### src/rtl/maj_vote_pipe.sv
// N-lane bitwise majority voter with a one-deep output register and
// per-lane mismatch statistics (total count, consecutive count, sticky fault).
module maj_vote_pipe #(
  parameter int W      = 8,
  parameter int N      = 3,
  parameter int CNT_W  = 16,
  parameter int THRESH = 4
) (
  input  logic               clk,
  input  logic               reset,
  input  logic               in_valid,
  output logic               in_ready,
  input  logic [N*W-1:0]     in_data,
  input  logic               clear,
  output logic               out_valid,
  input  logic               out_ready,
  output logic [W-1:0]       out_data,
  output logic [N-1:0]       out_mismatch,
  output logic               out_agree,
  output logic [N-1:0]       fault,
  output logic [N*CNT_W-1:0] mis_cnt
);

  if ((N < 3) || (N > 7) || ((N % 2) == 0)) begin : g_bad_n
    $error("maj_vote_pipe: N must be odd and within 3..7");
  end
  if ((W < 1) || (W > 32)) begin : g_bad_w
    $error("maj_vote_pipe: W must be within 1..32");
  end
  if ((THRESH < 1) || ((CNT_W < 31) && (THRESH >= (1 << CNT_W)))) begin : g_bad_thresh
    $error("maj_vote_pipe: THRESH must be within 1..2^CNT_W-1");
  end

  localparam logic [CNT_W-1:0] THR = CNT_W'(THRESH);
  localparam logic [CNT_W-1:0] ONE = CNT_W'(1);

  logic               in_xfer;
  logic [W-1:0]       vote;
  logic [N-1:0]       mism;
  logic [3:0]         ones;
  logic [N*CNT_W-1:0] tot_q;
  logic [N*CNT_W-1:0] cons_q;

  assign in_ready = !out_valid || out_ready;
  assign in_xfer  = in_valid && in_ready;
  assign mis_cnt  = tot_q;

  always_comb begin
    vote = '0;
    mism = '0;
    ones = '0;
    for (int b = 0; b < W; b++) begin
      ones = '0;
      for (int i = 0; i < N; i++) begin
        ones = ones + {3'b000, in_data[i*W+b]};
      end
      vote[b] = (ones > 4'(N / 2));
    end
    for (int i = 0; i < N; i++) begin
      mism[i] = (in_data[i*W +: W] != vote);
    end
  end

  always_ff @(posedge clk) begin
    if (reset) begin
      out_valid    <= 1'b0;
      out_data     <= '0;
      out_mismatch <= '0;
      out_agree    <= 1'b0;
    end else if (in_xfer) begin
      out_valid    <= 1'b1;
      out_data     <= vote;
      out_mismatch <= mism;
      out_agree    <= ~|mism;
    end else if (out_ready) begin
      out_valid    <= 1'b0;
    end
  end

  // Statistics move only on accepted inputs; clear beats a same-cycle transfer.
  always_ff @(posedge clk) begin
    if (reset || clear) begin
      fault  <= '0;
      tot_q  <= '0;
      cons_q <= '0;
    end else if (in_xfer) begin
      for (int i = 0; i < N; i++) begin
        if (mism[i]) begin
          if (tot_q[i*CNT_W +: CNT_W] != '1) begin
            tot_q[i*CNT_W +: CNT_W] <= tot_q[i*CNT_W +: CNT_W] + ONE;
          end
          if (cons_q[i*CNT_W +: CNT_W] != THR) begin
            cons_q[i*CNT_W +: CNT_W] <= cons_q[i*CNT_W +: CNT_W] + ONE;
          end
          if ((cons_q[i*CNT_W +: CNT_W] + ONE) == THR) begin
            fault[i] <= 1'b1;
          end
        end else begin
          cons_q[i*CNT_W +: CNT_W] <= '0;
        end
      end
    end
  end

endmodule

### config.mk
export PLATFORM = asap7
export DESIGN_NAME = maj_vote_pipe
export DESIGN_NICKNAME = d
export VERILOG_FILES = /design/src/rtl/maj_vote_pipe.sv
export SDC_FILE = /design/constraint.sdc
export NUM_CORES = 1
export LEC_CHECK = 0
export BUFFER_PORTS_ARGS = -buffer_cell BUFx2_ASAP7_75t_R
export CAP_MARGIN = 20
export CORE_AREA = 3 3 18.5 18.7
export CORNER = TC
export DETAILED_ROUTE_END_ITERATION = 16
export DIE_AREA = 0 0 21.5 21.7
export SLEW_MARGIN = 20
export SYNTH_ARGS = -nofsm -noshare
export SYNTH_HDL_FRONTEND = slang
export SYNTH_SLANG_ARGS = --single-unit
### constraint.sdc
# times in ps, capacitances in fF
create_clock -name clk -period 480 [get_ports clk]
set_input_delay 24 -clock clk [delete_from_list [all_inputs] [get_ports clk]]
set_output_delay 24 -clock clk [all_outputs]
set_load 5 [all_outputs]
### asap7_excerpts/config.mk
# Excerpt of asap7/config.mk
# The design's config.mk overrides what is set with ?=.
export DONT_USE_CELLS          = *x1p*_ASAP7* *xp*_ASAP7*
export DONT_USE_CELLS          += SDF* ICG*
export IO_PLACER_H             ?= M4
export IO_PLACER_V             ?= M5
export PLACE_DENSITY ?= 0.60
export MIN_ROUTING_LAYER       ?= M2
export MIN_CLK_ROUTING_LAYER   ?= M4
export MAX_ROUTING_LAYER       ?= M7
### asap7_excerpts/tech.lef
# Excerpt of asap7/lef/asap7_tech_1x_201209.lef
LAYER M1
  TYPE ROUTING ;
  DIRECTION VERTICAL ;
  PITCH 0.036 ;
  WIDTH 0.018 ;
END M1
LAYER M2
  TYPE ROUTING ;
  DIRECTION HORIZONTAL ;
  WIDTH 0.018 ;
  PITCH 0.045 0.036 ;
END M2
LAYER M3
  TYPE ROUTING ;
  DIRECTION VERTICAL ;
  PITCH 0.036 ;
  WIDTH 0.018 ;
END M3
LAYER M4
  TYPE ROUTING ;
  DIRECTION HORIZONTAL ;
  PITCH 0.048 ;
  WIDTH 0.024 ;
END M4
LAYER M5
  TYPE ROUTING ;
  DIRECTION VERTICAL ;
  PITCH 0.048 ;
  WIDTH 0.024 ;
END M5
LAYER M6
  TYPE ROUTING ;
  DIRECTION HORIZONTAL ;
  PITCH 0.064 ;
  WIDTH 0.032 ;
END M6
LAYER M7
  TYPE ROUTING ;
  DIRECTION VERTICAL ;
  PITCH 0.064 ;
  WIDTH 0.032 ;
  TYPE ROUTING ;
  DIRECTION VERTICAL ;
END M7
# Excerpt of asap7/lef/asap7sc7p5t_28_R_1x_220121a.lef
SITE asap7sc7p5t
  CLASS CORE ;
  SIZE 0.054 BY 0.270 ;
END asap7sc7p5t
### asap7_excerpts/setRC.tcl
# Excerpt of asap7/setRC.tcl
# Resistance in kohm and capacitance in fF, per um of wire. Final timing uses extracted values instead.
set_layer_rc -layer M2 -resistance 4.62311E-02 -capacitance 1.84542E-01
set_layer_rc -layer M3 -resistance 3.63251E-02 -capacitance 1.53955E-01
set_layer_rc -layer M4 -resistance 2.03083E-02 -capacitance 1.89434E-01
set_layer_rc -layer M5 -resistance 1.93005E-02 -capacitance 1.71593E-01
set_layer_rc -layer M6 -resistance 1.18619E-02 -capacitance 1.76146E-01
set_layer_rc -layer M7 -resistance 1.25311E-02 -capacitance 1.47030E-01
set_wire_rc -signal -resistance 3.23151E-02 -capacitance 1.73323E-01
set_wire_rc -clock -resistance 5.13971E-02 -capacitance 1.44549E-01
### asap7_excerpts/cells.lib
/* Excerpt of the cell library that the flow read, with its values unchanged. Cells: for some kinds
   of gate, the type with the most total area after synthesis of the first run. It also covers part
   of the worst setup path after synthesis of the first run. Delay tables are given for some arcs of
   that path, cut to the rows and columns near its slews and loads. Where several tables fit an
   arc's edges, the slowest sets its delay; tables that set no delay on this path are left out.
   Units and nominal conditions, the same in each file, are given once. Other cells, attributes and
   tables are omitted. */
/* asap7/lib/NLDM/asap7sc7p5t_AO_RVT_TT_nldm_211120.lib.gz */
library (asap7sc7p5t_AO_RVT_TT_nldm_211120) {
  delay_model : table_lookup;
  capacitive_load_unit (1,ff);
  leakage_power_unit : "1pW";
  time_unit : "1ps";
  voltage_unit : "1V";
  nom_temperature : 25;
  nom_voltage : 0.7;
  operating_conditions (PVT_0P7V_25C) {
    process : 1;
    temperature : 25;
    voltage : 0.7;
  }
  cell (AO21x1_ASAP7_75t_R) {
    area : 0.08748;
    leakage_power () {
      value : 121.333;
    }
    pin (Y) {
      direction : output;
      function : "(A1 * A2) + (B)";
    }
    pin (A1) {
      direction : input;
      capacitance : 0.556025;
    }
    pin (A2) {
      direction : input;
      capacitance : 0.57002;
    }
    pin (B) {
      direction : input;
      capacitance : 0.570737;
    }
  }
}
/* asap7/lib/NLDM/asap7sc7p5t_INVBUF_RVT_TT_nldm_220122.lib.gz */
library (asap7sc7p5t_INVBUF_RVT_TT_nldm_211120) {
  lu_table_template (delay_template_7x7_x1) {
    variable_1 : input_net_transition;
    variable_2 : total_output_net_capacitance;
  }
  cell (BUFx6f_ASAP7_75t_R) {
    area : 0.1458;
    pin (Y) {
      direction : output;
      function : "A";
      timing () {
        related_pin : "A";
        timing_sense : positive_unate;
        timing_type : combinational;
        cell_fall (delay_template_7x7_x1) {
          index_1 ("5, 10, 20");
          index_2 ("2.88, 5.76, 11.52");
          values ( \
            "15.8558, 18.1043, 21.8641", \
            "17.6858, 19.9362, 23.7036", \
            "21.2604, 23.4789, 27.2467" \
          );
        }
      }
    }
    pin (A) {
      direction : input;
      capacitance : 1.20287;
    }
  }
  cell (INVx1_ASAP7_75t_R) {
    area : 0.04374;
    leakage_power () {
      value : 51.1588;
    }
    pin (Y) {
      direction : output;
      function : "!A";
    }
    pin (A) {
      direction : input;
      capacitance : 0.619928;
    }
  }
}
/* asap7/lib/NLDM/asap7sc7p5t_OA_RVT_TT_nldm_211120.lib.gz */
library (asap7sc7p5t_OA_RVT_TT_nldm_211120) {
  lu_table_template (delay_template_7x7_x1) {
    variable_1 : input_net_transition;
    variable_2 : total_output_net_capacitance;
  }
  cell (OA211x2_ASAP7_75t_R) {
    area : 0.11664;
    pin (Y) {
      direction : output;
      function : "(A1 * B * C) + (A2 * B * C)";
      timing () {
        related_pin : "B";
        timing_sense : positive_unate;
        timing_type : combinational;
        when : "(A1 * A2 * C)";
        cell_fall (delay_template_7x7_x1) {
          index_1 ("10, 20");
          index_2 ("1.44, 2.88");
          values ( \
            "36.8354, 40.8781", \
            "40.1358, 44.159" \
          );
        }
      }
    }
    pin (A1) {
      direction : input;
      capacitance : 0.488092;
    }
    pin (A2) {
      direction : input;
      capacitance : 0.516908;
    }
    pin (B) {
      direction : input;
      capacitance : 0.393812;
    }
    pin (C) {
      direction : input;
      capacitance : 0.404454;
    }
  }
}
/* asap7/lib/NLDM/asap7sc7p5t_SEQ_RVT_TT_nldm_220123.lib */
library (asap7sc7p5t_SEQ_RVT_TT_nldm_220123) {
  lu_table_template (delay_template_7x7) {
    variable_1 : input_net_transition;
    variable_2 : total_output_net_capacitance;
  }
  cell (DFFHQNx1_ASAP7_75t_R) {
    area : 0.2916;
    leakage_power () {
      value : 229.737;
    }
    pin (QN) {
      direction : output;
      function : "IQN";
      timing () {
        related_pin : "CLK";
        timing_sense : non_unate;
        timing_type : rising_edge;
        cell_fall (delay_template_7x7) {
          index_1 ("5, 10");
          index_2 ("1.44, 2.88, 5.76");
          values ( \
            "50.6291, 58.9449, 71.3712", \
            "52.3665, 60.6831, 73.1098" \
          );
        }
      }
    }
    pin (CLK) {
      direction : input;
      capacitance : 0.474736;
    }
    pin (D) {
      direction : input;
      capacitance : 0.558822;
    }
    ff (IQN,IQNN) {
      clocked_on : "CLK";
      next_state : "!D";
    }
  }
}
/* asap7/lib/NLDM/asap7sc7p5t_SIMPLE_RVT_TT_nldm_211120.lib.gz */
library (asap7sc7p5t_SIMPLE_RVT_TT_nldm_211120) {
  lu_table_template (delay_template_7x7_x1) {
    variable_1 : input_net_transition;
    variable_2 : total_output_net_capacitance;
  }
  cell (AND3x1_ASAP7_75t_R) {
    area : 0.08748;
    leakage_power () {
      value : 100.76;
    }
    pin (Y) {
      direction : output;
      function : "(A * B * C)";
    }
    pin (A) {
      direction : input;
      capacitance : 0.589755;
    }
    pin (B) {
      direction : input;
      capacitance : 0.553015;
    }
    pin (C) {
      direction : input;
      capacitance : 0.55229;
    }
  }
  cell (OR5x1_ASAP7_75t_R) {
    area : 0.11664;
    pin (Y) {
      direction : output;
      function : "(A) + (B) + (C) + (D) + (E)";
      timing () {
        related_pin : "C";
        timing_sense : positive_unate;
        timing_type : combinational;
        cell_fall (delay_template_7x7_x1) {
          index_1 ("20, 40, 80");
          index_2 ("1.44, 2.88, 5.76");
          values ( \
            "50.6988, 57.9767, 69.8347", \
            "54.5835, 61.8386, 73.7033", \
            "61.1034, 68.5777, 80.5696" \
          );
        }
      }
    }
    pin (A) {
      direction : input;
      capacitance : 0.516661;
    }
    pin (B) {
      direction : input;
      capacitance : 0.469667;
    }
    pin (C) {
      direction : input;
      capacitance : 0.468006;
    }
    pin (D) {
      direction : input;
      capacitance : 0.468636;
    }
    pin (E) {
      direction : input;
      capacitance : 0.505944;
    }
  }
}
## Word-level counts from Yosys, hierarchy flattened

Index checks and enable logic that the tools add are counted.
W data, S select, Z words.

| word-level totals | value |
|---|---|
| input bits | 29 |
| ROM bits | 0 |
| memories | 0 |
| register bits after elaboration | 112 |
| output and inout port bits | 65 |
| memory bits (writable) | 0 |
| logic and storage cells | 82 |
| bits in latches | 0 |

| cells by class | value |
|---|---|
| reduce and logical (&&, ||, !) cells | 16 |
| $mul | 0 |
| bitwise operators | 0 |
| multiplexer cells | 8 |
| add/sub/neg operators | 22 |
| shift-type cells | 0 |
| div/mod/pow operators | 0 |
| magnitude comparators | 8 |
| equal/unequal tests | 15 |

Operator list:

| kind | count |
|---|---|
| $add A16 B1 Y16 const B | 6 |
| $mux W16 | 6 |
| $eq A16 B3 Y1 const B | 3 |
| $ne A16 B16 Y1 const B | 3 |
| $ne A16 B3 Y1 const B | 3 |
| $add A2 B1 Y3 | 8 |
| $gt A3 B1 Y1 const B | 8 |
| $ne A8 B8 Y1 | 3 |
| $reduce_and A3 Y1 | 6 |
| $add A1 B1 Y2 | 8 |
| $ne A2 B1 Y1 const B | 3 |
| $reduce_and A2 Y1 | 3 |
| $reduce_or A3 Y1 | 1 |
| $logic_not A1 Y1 | 2 |
| $logic_or A1 B1 Y1 | 2 |
| $mux W1 | 2 |
| $reduce_bool A2 Y1 | 1 |
| $logic_and A1 B1 Y1 | 1 |

## Depth between registers and ports, before layout

Gate-level depths: netlist of the first run.

| depth | value |
|---|---|
| depth in word-level cells | 6 |
| mapped depth | 9 |
| gate-level depth less buffers | 7 |

## Worst setup path after synthesis of the first run

No wires, ideal clock.

| path | value |
|---|---|
| path kind | reg-to-reg |
| from | register tot_q[2], in the netlist mis_cnt[2] |
| to | register tot_q[7], in the netlist mis_cnt[7] |
| setup time | 20.2 ps |
| data arrival time | 369.7 ps |
| slack | 90.1 ps |
| cell stages (with the launch flop) | 9 |
| path buffers | 2 |
| required time | 459.8 ps |
| clock period less this slack | 389.9 ps |
| cells stage by stage | DFFHQNx1 -> OR5x1 -> OR5x1 -> OR5x1 -> OA211x2 -> BUFx6f -> BUFx12f -> NAND3x2 -> AND3x2 |

| between the ends | value |
|---|---|
| cells in the longest elaborated chain, start to end | 2 |
| elaborated cells on any way between the ends | 3 |
| classes of those cells | add/sub: 1; eq/ne: 1; reduce/logical: 1 |

RTL lines:

| what | RTL line | RTL |
|---|---|---|
| from (decl) | 41 | `logic [N*CNT_W-1:0] tot_q;` |
| from (signal, indexed assignment) | 90 | `tot_q[i*CNT_W +: CNT_W] <= tot_q[i*CNT_W +: CNT_W] + ONE;` |
| branches (longest 2 deep; another with $add A16 B1 Y16) | -- |  |

Several ways; the timed one is not identified.
A chain may end at the register's enable or synchronous reset.

## Worst setup path after layout of the first run

Same ends and word-level chain as after synthesis.

## The excerpt's cells in the synthesized netlist of the first run

Instances and area:

| library cell | count | total area (µm²) |
|---|---|---|
| DFFHQNx1 | 112 | 32.659 |
| AND3x1 | 82 | 7.173 |
| INVx1 | 144 | 6.299 |
| AO21x1 | 61 | 5.336 |
| OA211x2 | 20 | 2.333 |
| OR5x1 | 15 | 1.750 |
| BUFx6f | 1 | 0.146 |
| other types (28) | 366 | 38.010 |
| total | 801 | 93.706 |

## Cell delays on the worst setup path before layout of the first run

No wires, ideal clock.

| launch | value |
|---|---|
| path kind | reg-to-reg |
| clock arrival at the launching flip-flop | 0.0 ps |

Arcs:

| library cell | arc | transitions | slew at the input (ps) | fanout | load capacitance (fF) | cell delay (ps) |
|---|---|---|---|---|---|---|
| DFFHQNx1 | CLK to QN | rise to fall | 0.0 | 5 | 3.52 | 60.0 |
| OR5x1 | C to Y | fall to fall | 39.0 | 6 | 4.10 | 66.7 |
| OR5x1 | E to Y | fall to fall | 39.4 | 5 | 3.18 | 64.6 |
| OR5x1 | E to Y | fall to fall | 33.5 | 2 | 1.01 | 52.4 |
| OA211x2 | B to Y | fall to fall | 18.4 | 1 | 1.20 | 39.0 |
| BUFx6f | A to Y | fall to fall | 14.8 | 9 | 6.79 | 22.3 |
| BUFx12f | A to Y | fall to fall | 12.5 | 10 | 9.41 | 20.5 |
| NAND3x2 | B to Y | fall to rise | 10.9 | 2 | 1.51 | 14.7 |
| AND3x2 | B to Y | rise to rise | 23.9 | 1 | 0.56 | 29.7 |

| at the end point | value |
|---|---|
| data arrival time | 369.7 ps |
| required time | 459.8 ps |
| slack | 90.1 ps |

==> results by group, run 1 <==
Global route
  • Gr usage total: 5.33%
  • First-pass GRT wire length: 3.29 mm
  • Grt total ovfl: 0
  • Largest net degree at the start of global routing: 39
  • Vias in the first global route: roughly 6500

STA
  • Slew Limit Headroom: about 55%
  • Max Slew Vio Count: 0
  • Fmax: between 2000 and 2500 MHz
  • Final period utilization: around 86%
  • Final setup fails: 0
  • Period minus WS final: between 400 and 500 ps
  • Clock skew after layout: slightly above 6 ps
  • Setup tns final: 0 ps
  • Least-Margin Pin Slew: 145 ps
  • Final Hold Viols: 0
  • RSZ-0062 raised after global routing: false

Power and ir drop
  • Leakage power total: around 98 nW
  • Switching share of power: between 20% and 30%
  • Psw: around 0.00015 W
  • Pwr/cell area: ~5000 nW/um2
  • Pint: 0.000374 W
  • Clk pwr share: 32.9%
  • Combinational group share of total power: about 14%
  • Sequential group share of total power: between 50% and 60%
  • VDD IR-drop max: about 1.4 mV

Die
  • Die area: roughly 470 um2
  • IO Count: 94
  • Core ar.: 238 um2
  • Die W: about 22 um
  • Die Height: 21.7 um
  • Initial core utilization: around 39%
  • Rows: 57

Synth
  • Syn Nets: 830
  • Post-Syn Instances: approximately 800
  • Sequential fraction of the synthesis area: 34.9%
  • Register bit total from synthesis: ~110
  • Syn. warnings: 1
  • Synthesized area per cell: roughly 0.12 um2
  • Syn Std Cell Area: ~94 um2
  • Distinct cells, synth: 35

Final layout
  • Layout cell share with drive strength beyond 1: between 20% and 30%
  • Commonest non-fill, non-tap cell in the layout: INVx1
  • Commonest cells after routing, fill and taps aside: INVx1, BUFx2, DFFHQNx1, AND3x1, AO21x1
  • Antenna Diode Count: 0
  • Final net count: between 900 and 1000
  • Cell Count, Final, Fillers Out: just over 1000
  • Synth-to-layout area growth: 13.1%

Critical path
  • Class of the most critical setup path: flip-flop to flip-flop
  • R2R setup slack: approximately 68 ps
  • Reg2Reg Depth: 6
  • Critical Path Source: mis_cnt[2]
  • Worst setup path end: mis_cnt[7]
  • Worst-path fanout max: 18
  • Startpoint types: flip-flop
  • Worst EP required: 538 ps
  • Worst EP arrival: 470 ps
  • Worst r2r src: mis_cnt[2]
  • FF-to-FF End: mis_cnt[7]
  • Worst Setup End Kind: flip-flop

Placement
  • RD Place Congestion: ~0.53
  • Count of input and output buffers: slightly above 90
  • Placed cells: just under 1000
  • Post-DP HPWL: ~1.6 mm

Outcome
  • Status: finished, final reports clean

Clock network
  • Clock Path Buffers: 2
  • Setup bufs post-CTS: 0
  • Latest clock arrival within the worst-skew pair: about 71 ps
  • Clk root buf: BUFx4
  • CTS sink count: about 110
  • Clk slew on worst S/H paths: ~37 ps
  • H-tree depth: 3
  • CTS tree: built
  • Clock buffer count from CTS: 9

Drt
  • Via-to-Cell Ratio: roughly 7.1
  • Starting DRT DRC Count: between 200 and 250
  • Routed Antenna Nets: 0
  • DR vias: 7265
  • Pre-Repair DR Iteration Count: 4
  • Wire per inst: between 2 and 2.5 um
  • DRC errors left: 0
  • Final WL: around 2.1 mm

Flow run
  • Max-Cap Viols: 0

Min path
  • Hold/Removal Path Class: primary input to flip-flop
  • Hold Path Depth: 3
==> metrics by stage <==
stage / area [um2] / util (%) / power [W] / hold slack [ps] / setup slack (ps)
2_1_floorplan: 93.7 / - / 0.000350 / 29.1 / 90.1
3_3_place_gp: 102 / 42.8 / 0.000364 / 51.3 / 73.9
3_5_place_dp: 102 / 42.8 / 0.000364 / 51.6 / 71.8
4_1_cts: 105 / 44.3 / 0.000530 / 0.452 / 70.0
5_1_grt: 106 / 44.6 / 0.000542 / 0.0723 / 56.4
6_report: 106 / 44.6 / 0.000528 / 2.94 / 67.7
==> power groups by stage <==
stage | sequential (W) | combinational, W | clock [W]
after global placement | 0.000293 | 0.0000715 | 0
after CTS | 0.000280 | 0.0000736 | 0.000176
after floorplan | 0.000292 | 0.0000575 | 0
final | 0.000280 | 0.0000743 | 0.000174
after global routing | 0.000280 | 0.0000783 | 0.000183
after detailed placement | 0.000293 | 0.0000715 | 0
==> sequential cells by signal, summed over array words and instances, names as in the netlist <==
signal	cells
cons_q	48
mis_cnt	48
out_data	8
fault	3
out_mismatch	3
out_agree	1
out_valid	1
==> repair_timing <==
| action | CTS | global route |
|---|---|---|
| hold buffers | 15 | 8 |
| endpoints found under the hold margin | 12 | 5 |
| resized for setup | 0 | 0 |
==> synth_stat cells <==
cell,instances,area [um2]
AND3x1,82,7.17
AND3x2,1,0.102
AO221x1,6,0.875
BUFx2,27,1.97
MAJx2,8,1.05
OA33x2,4,0.583
NOR2x1,29,2.54
BUFx12f,1,0.262
OR2x2,18,1.57
AOI221x1,1,0.204
OA21x2,33,3.37
AO21x1,61,5.34
OR4x1,21,2.14
AND2x2,28,2.45
OR3x1,51,4.46
INVx1,144,6.30
OAI22x1,2,0.292
OR5x1,15,1.75
NAND2x1,27,2.36
OAI21x1,26,3.03
NAND3x1,2,0.321
AND4x1,33,3.37
NAND3x2,1,0.292
XOR2x2,1,0.160
AOI211x1,6,1.05
AOI21x1,12,1.40
DFFHQNx1,112,32.7
XNOR2x2,8,1.28
AND5x1,8,0.933
AO32x1,2,0.233
NOR3x1,3,0.481
BUFx6f,1,0.146
AO22x1,4,0.525
OA211x2,20,2.33
AO211x2,3,0.700
==> worst max-delay path, stage by stage (launching register included) <==
cell and delay [ps]:
DFFHQNx1 73, OR5x1 70, OR5x1 68, OR5x1 55, OA211x2 67, NAND3x2 32
AND3x2 31
==> worst min path at each step <==
stage,startpoint,to,slack (ps)
after global placement,reset,out_agree,51
final,in_data[19],out_data[3],3
after global routing,in_data[19],out_data[3],0.07
after floorplan,in_valid,out_valid,29
after detailed placement,reset,out_agree,52
after CTS,in_data[2],out_data[2],0.5
==> area by class of cell <==
class / count / area (um2)
Clock buffer: 11 / 1.47
Inverter: 144 / 6.30
Tap cell: 114 / 3.32
Fill cell: 1288 / 132
Sequential cell: 112 / 32.7
Clock inverter: 5 / 1.05
Multi-Input combinational cell: 516 / 52.4
Timing Repair Buffer: 120 / 8.81
==> metal layers <==
layer | part of all wire, % | wire length [um] | GRT usage, % | up-vias
M7 | 0 | 0 | 0 | -
M6 | 0 | 0 | 0 | 0
M5 | 1.8 | 39 | 1.29 | 0
M4 | 12 | 247 | 2.58 | 42
M3 | 45 | 959 | 9.83 | 303
M2 | 42 | 897 | 12.3 | 3914
M1 | - | - | - | 3006
==> kinds of logic after synthesis <==
kind of cell / after synthesis / share of synthesized area, %
flops: 112 / 34.9
simple gates: 319 / 32.0
compound gates: 180 / 21.3
buf+inv: 173 / 9.26
xor+xnor: 9 / 1.54
fa+ha+maj: 8 / 1.12
Power figures use the tool's default switching activity.
==> run 2: changes to the inputs <==
CORE_AREA = 1 1 16.5 16.7   (was 3 3 18.5 18.7)
DIE_AREA = 0 0 17.5 17.7   (was 0 0 21.5 21.7)
clock period = 430 ps   (was 480 ps; I/O delays follow)
==> run 2 against run 1 <==
Effect of this change:
- utilization down 0.068 points
- first-iteration DRC count shrank 30%
- global-route usage is 2.3 points higher
- setup slack got worse by 29 ps
- largest power group unchanged
==> results by group, run 2 (synthesis results as in run 1) <==
Drt
  • M2 WL: between 800 and 900 um
  • Final WL: around 2 mm
  • DR vias: about 7300
  • DRC errors left: 0
  • Wire per inst: roughly 1.9 um
  • Routed Antenna Nets: 0
  • Via-to-Cell Ratio: 7.13
  • Pre-Repair DR Iteration Count: 4
  • Starting DRT DRC Count: approximately 150
  • Routed M4 length: between 150 and 200 um
  • Routed wl M3: a little over 900 um

Final layout
  • Commonest cells after routing, fill and taps aside: INVx1, BUFx2, DFFHQNx1, AND3x1, AO21x1
  • Layout cell share with drive strength beyond 1: roughly 29%
  • Commonest non-fill, non-tap cell in the layout: INVx1
  • Antenna Diode Count: 0
  • Synth-to-layout area growth: 12.9%
  • Cell Count, Final, Fillers Out: slightly above 1000
  • Final net count: between 900 and 1000

Min path
  • Worst Hold Launch: in_data[22]
  • Hold/Removal Path Class: primary input to flip-flop
  • Hold Path Depth: 3
  • Worst Hold End: out_data[6]

STA
  • Final Hold Viols: 0
  • Final WS setup: slightly below 40 ps
  • Final period utilization: between 90% and 100%
  • Clock skew after layout: between 5 and 6 ps
  • Max Slew Vio Count: 0
  • Setup tns final: 0 ps
  • Hold slack final: around 4.3 ps
  • Least-Margin Pin Slew: 140 ps
  • RSZ-0062 raised after global routing: false
  • Slew Limit Headroom: between 50% and 60%
  • Final setup fails: 0
  • Period minus WS final: roughly 400 ps
  • Fmax: ~2600 MHz

Clock network
  • Clock Path Buffers: 2
  • H-tree depth: 3
  • Clock buffer count from CTS: 9
  • Clk slew on worst S/H paths: roughly 33 ps
  • Clk root buf: BUFx4
  • Setup bufs post-CTS: 0
  • Latest clock arrival within the worst-skew pair: just under 70 ps
  • CTS sink count: roughly 110
  • CTS tree: built

Critical path
  • Slowest cell on crit path: DFFHQNx1
  • Reg2Reg Depth: 6
  • Worst-path fanout max: 18
  • Class of the most critical setup path: flip-flop to flip-flop
  • Worst Setup End Kind: flip-flop
  • FF-to-FF End: mis_cnt[7]
  • R2R setup slack: about 39 ps
  • Worst r2r src: mis_cnt[3]
  • Crit-path cells: OR5x1, OR5x1, OR5x1, OA211x2, NAND3x2, AND3x2
  • Startpoint types: flip-flop
  • Worst EP arrival: about 450 ps
  • Crit path top cell by count: OR5x1
  • Worst path max stage delay: slightly below 70 ps
  • Worst EP required: 486 ps

Die
  • Rows: 57
  • Die W: around 18 um
  • Die Height: 17.7 um
  • Core ar.: around 240 um2
  • Die area: around 310 um2
  • IO Count: 94
  • Initial core utilization: between 30% and 40%

Placement
  • RD Place Congestion: approximately 0.56
  • Placed cells: ~990
  • Setup slack at placement: ~43 ps
  • Post-DP HPWL: approximately 1.5 mm
  • Count of input and output buffers: slightly above 90

Power and ir drop
  • Clk pwr share: approximately a third
  • Psw: ~0.00016 W
  • Sequential group share of total power: a little over half
  • Pint: between 0.0004 and 0.0005 W
  • Combinational group share of total power: between 10% and 20%
  • VDD IR-drop max: ~1.5 mV
  • Leakage power total: 98.6 nW
  • Pwr/cell area: between 5000 and 6000 nW/um2
  • Switching share of power: between 20 and 30%

Flow run
  • Max-Cap Viols: 0

Global route
  • Gr usage total: 7.61%
  • First-pass GRT wire length: around 3.2 mm
  • Largest net degree at the start of global routing: 38
  • Grt total ovfl: 0
  • Vias in the first global route: roughly 6700

Outcome
  • Status: finished, final reports clean
==> run 2: cell count changes in the layout (fill, tap and decap cells not counted) <==
cell,previous run,this run
BUFx10,0,1
BUFx3,4,7
CKINVDCx5p33,1,0
CKINVDCx6p67,1,0
INVx6,2,3
INVx8,1,0
BUFx2,116,117
==> run 2: repair_timing <==
action                                  CTS  global route
endpoints found under the hold margin    12             6
gates resized for setup                   0             0
hold buffers                             14             9
endpoints found under the setup margin    0             0
==> run 2: worst max path at each step <==
stage	cells past startpoint	start	slack, ps	end
4_1_cts	6	mis_cnt[3]	41	mis_cnt[7]
5_1_grt	6	mis_cnt[3]	28	mis_cnt[7]
6_report	6	mis_cnt[3]	39	mis_cnt[7]
3_3_place_gp	6	mis_cnt[3]	46	mis_cnt[7]
3_5_place_dp	6	mis_cnt[3]	43	mis_cnt[7]
2_1_floorplan	8	mis_cnt[2]	40	mis_cnt[7]
==> run 2: worst max-delay path: cells and delay by family, from the launching register on <==
family,cells,cell delay (ps)
DFF,1,69
AOI/OAI and AO/OA,1,68
and+or+nand+nor,5,238
==> run 2: final cells by class <==
cell class | instances | area, um2
clock buffer | 13 | 1.75
clock inverter | 3 | 0.350
fill | 1261 | 132
inverter | 144 | 6.30
multi-input combinational | 516 | 52.4
sequential | 112 | 32.7
tap | 114 | 3.32
timing repair buffer | 123 | 9.07
==> run 2: stage by stage <==
step / area [um2] / power (W) / utilization [%]
2_1_floorplan: 93.7 / 0.000390 / -
3_3_place_gp: 102 / 0.000407 / 42.9
3_5_place_dp: 102 / 0.000407 / 42.9
4_1_cts: 105 / 0.000590 / 44.2
5_1_grt: 106 / 0.000603 / 44.5
6_report: 106 / 0.000588 / 44.5
==> run 2: power by group through the flow <==
stage	Clock (W)	Combinational [W]	Sequential, W
floorplan	0	0.0000642	0.000326
global placement	0	0.0000802	0.000327
detailed placement	0	0.0000800	0.000327
CTS	0.000195	0.0000824	0.000313
global route	0.000203	0.0000880	0.000313
finish	0.000192	0.0000837	0.000313
==> run 2: metal layers <==
layer  up-vias  GRT usage [%]  share of wire, %
M7           -              0                 0
M6           0              0                 0
M5           0           1.86               1.8
M4          41           2.27               7.7
M3         326           14.3                46
M2        3928           18.9                44
M1        3013              -                 -
==> run 3: changes to the inputs <==
CORE_AREA = 1 1 15.6 15.8   (was 1 1 16.5 16.7)
DIE_AREA = 0 0 16.6 16.8   (was 0 0 17.5 17.7)
PLACE_DENSITY = 0.68   (was default)
clock period = 350 ps   (was 430 ps; I/O delays follow)
==> run 3 against run 2 <==
Effect of this change:
- count of clock-buffer cells in the layout grew 1
- first-iteration DRC count shrank 27%
- wire length shrank 0.51%
- combinational power grew 31%
- sequential power grew 22%
- via count grew 3.1%
- non-clock buffer count grew 45
- clock power grew 31%
- setup slack lost 32 ps
- register-to-register slack lost 32 ps
- critical endpoint is now mis_cnt[11]
- largest cell class unchanged
==> results by group, run 3 (synthesis results as in run 1) <==
Clock network
  • H-tree depth: 3
  • Clk root buf: BUFx4
  • Latest clock arrival within the worst-skew pair: approximately 70 ps
  • Clock Path Buffers: 2
  • CTS tree: built
  • CTS resizes: 0
  • Clock buffer count from CTS: 9
  • CTS sink count: between 100 and 150
  • Clk slew on worst S/H paths: between 20 and 30 ps

STA
  • Slew Limit Headroom: 60.5%
  • Least-Margin Pin Slew: 127 ps
  • Period minus WS final: ~340 ps
  • Max Slew Vio Count: 0
  • Final Hold Viols: 0
  • Final setup fails: 0
  • Clock skew after layout: around 5.3 ps
  • Fmax: a little under 3000 MHz
  • Hold slack final: ~5.0 ps
  • RSZ-0062 raised after global routing: false
  • Final period utilization: 98.1%

Global route
  • M3 GRT Util: ~17%
  • GR Layer Usage M2: slightly above 20%
  • First-pass GRT wire length: approximately 3.2 mm
  • M4 usage: roughly 2.9%
  • Vias in the first global route: roughly 6800
  • Gr usage total: around 8.5%
  • Largest net degree at the start of global routing: 38
  • Gr busiest metal: M2
  • Grt total ovfl: 0

Critical path
  • R2R setup slack: approximately 6.7 ps
  • Worst EP required: between 400 and 500 ps
  • Worst r2r src: mis_cnt[4]
  • Class of the most critical setup path: flip-flop to flip-flop
  • FF-to-FF End: mis_cnt[11]
  • Reg2Reg Depth: 7
  • Worst-path fanout max: 11
  • Startpoint types: flip-flop
  • Worst Setup End Kind: flip-flop
  • Worst EP arrival: just over 400 ps

Placement
  • RD Place Congestion: between 0.5 and 0.6
  • Placement-stage cell area: about 110 um2
  • Count of input and output buffers: 93
  • Post-DP HPWL: 1.49 mm

Final layout
  • Antenna Diode Count: 0
  • Final Core Density: about half
  • Layout cell share with drive strength beyond 1: roughly a third
  • Final net count: 980
  • Commonest cells after routing, fill and taps aside: INVx1, BUFx2, DFFHQNx1, AND3x1, AO21x1
  • Post-Layout Inst Area: about 110 um2
  • Commonest non-fill, non-tap cell in the layout: INVx1
  • Synth-to-layout area growth: 17.5%

Drt
  • Starting DRT DRC Count: 106
  • Final WL: 1.96 mm
  • DR vias: 7537
  • DRC errors left: 0
  • Routed Antenna Nets: 0
  • Wire per inst: about 1.8 um
  • Via-to-Cell Ratio: just over 7
  • Pre-Repair DR Iteration Count: 7

Die
  • Die W: 16.6 um
  • Rows: 54
  • Die Height: between 15 and 20 um
  • Initial core utilization: between 40% and 50%
  • Core ar.: 212 um2
  • IO Count: 94
  • Die area: roughly 280 um2

Min path
  • Worst Hold Launch: reset
  • Worst Hold End: out_mismatch[1]
  • Hold Path Depth: 4
  • Hold/Removal Path Class: primary input to flip-flop

Outcome
  • Status: finished, final reports clean

Power and ir drop
  • Tot Pwr: 0.000744 W
  • Leakage power total: 108 nW
  • Pwr/cell area: ~6800 nW/um2
  • VDD IR-drop max: between 2 and 3 mV

Flow run
  • Max-Cap Viols: 0
[run 3: cell count changes in the layout (fill, tap and decap cells not counted), sizes merged]
cell | before | now
INV | 147 | 146
BUF | 136 | 182
[run 3: worst max-delay path by stage]
stage | startpoint | endpoint | slack [ps] | depth (start not counted)
after global placement | mis_cnt[4] | mis_cnt[7] | -14 | 6
after global routing | mis_cnt[8] | mis_cnt[11] | 2 | 7
after floorplan | mis_cnt[2] | mis_cnt[7] | -30 | 8
after CTS | mis_cnt[4] | mis_cnt[11] | 12 | 7
final | mis_cnt[4] | mis_cnt[11] | 7 | 7
after detailed placement | mis_cnt[4] | mis_cnt[7] | -14 | 6
[run 3: routing by layer]
| metal | wire length (um) | part of all wire, % | vias up |
|---|---|---|---|
| M5 | 34 | 1.7 | 0 |
| M4 | 186 | 9.5 | 40 |
| M2 | 818 | 42 | 3999 |
| M7 | 0 | 0 | - |
| M1 | - | - | 3103 |
| M6 | 0 | 0 | 0 |
| M3 | 918 | 47 | 395 |
[run 3: layout make-up]
cell class                 count  area [um2]
inverter                     144        6.30
clock inverter                 2       0.146
fill                        1157         102
clock buffer                  14        2.19
sequential                   112        32.7
timing repair buffer         168        13.3
multi-input combinational    516        52.4
tap                          108        3.15
[run 3: power breakdown]
group | internal (W) | switching, W | total, W
Clock | 0.000126 | 0.000125 | 0.000251
Sequential | 0.000381 | 0.00000218 | 0.000383
Combinational | 0.0000459 | 0.0000642 | 0.000110
[run 3: metrics by stage]
| stage | std cells | TNS (ps) | setup slack (ps) |
|---|---|---|---|
| CTS | 1064 | 0 | 12.1 |
| detailed placement | 1021 | -66.2 | -14.2 |
| global route | 1064 | 0 | 2.10 |
| finish | 1064 | 0 | 6.73 |
| floorplan | 801 | -187 | -29.8 |
| global placement | 1021 | -56.4 | -13.9 |
[run 3: critical path, stage by stage (launching register included)]
cell and delay, ps:
DFFHQNx1 57, OR5x1 54, OR5x1 56, OR5x1 45, OA211x2 47, BUFx6f 26
AO21x1 22, OA211x2 34
[run 3: what timing repair did]
action | 4_1_cts | 5_1_grt
hold buffers | 23 | 0
endpoints found under the hold margin | 12 | 0
setup endpoints to repair | 10 | 0
setup buffers | 4 | 0
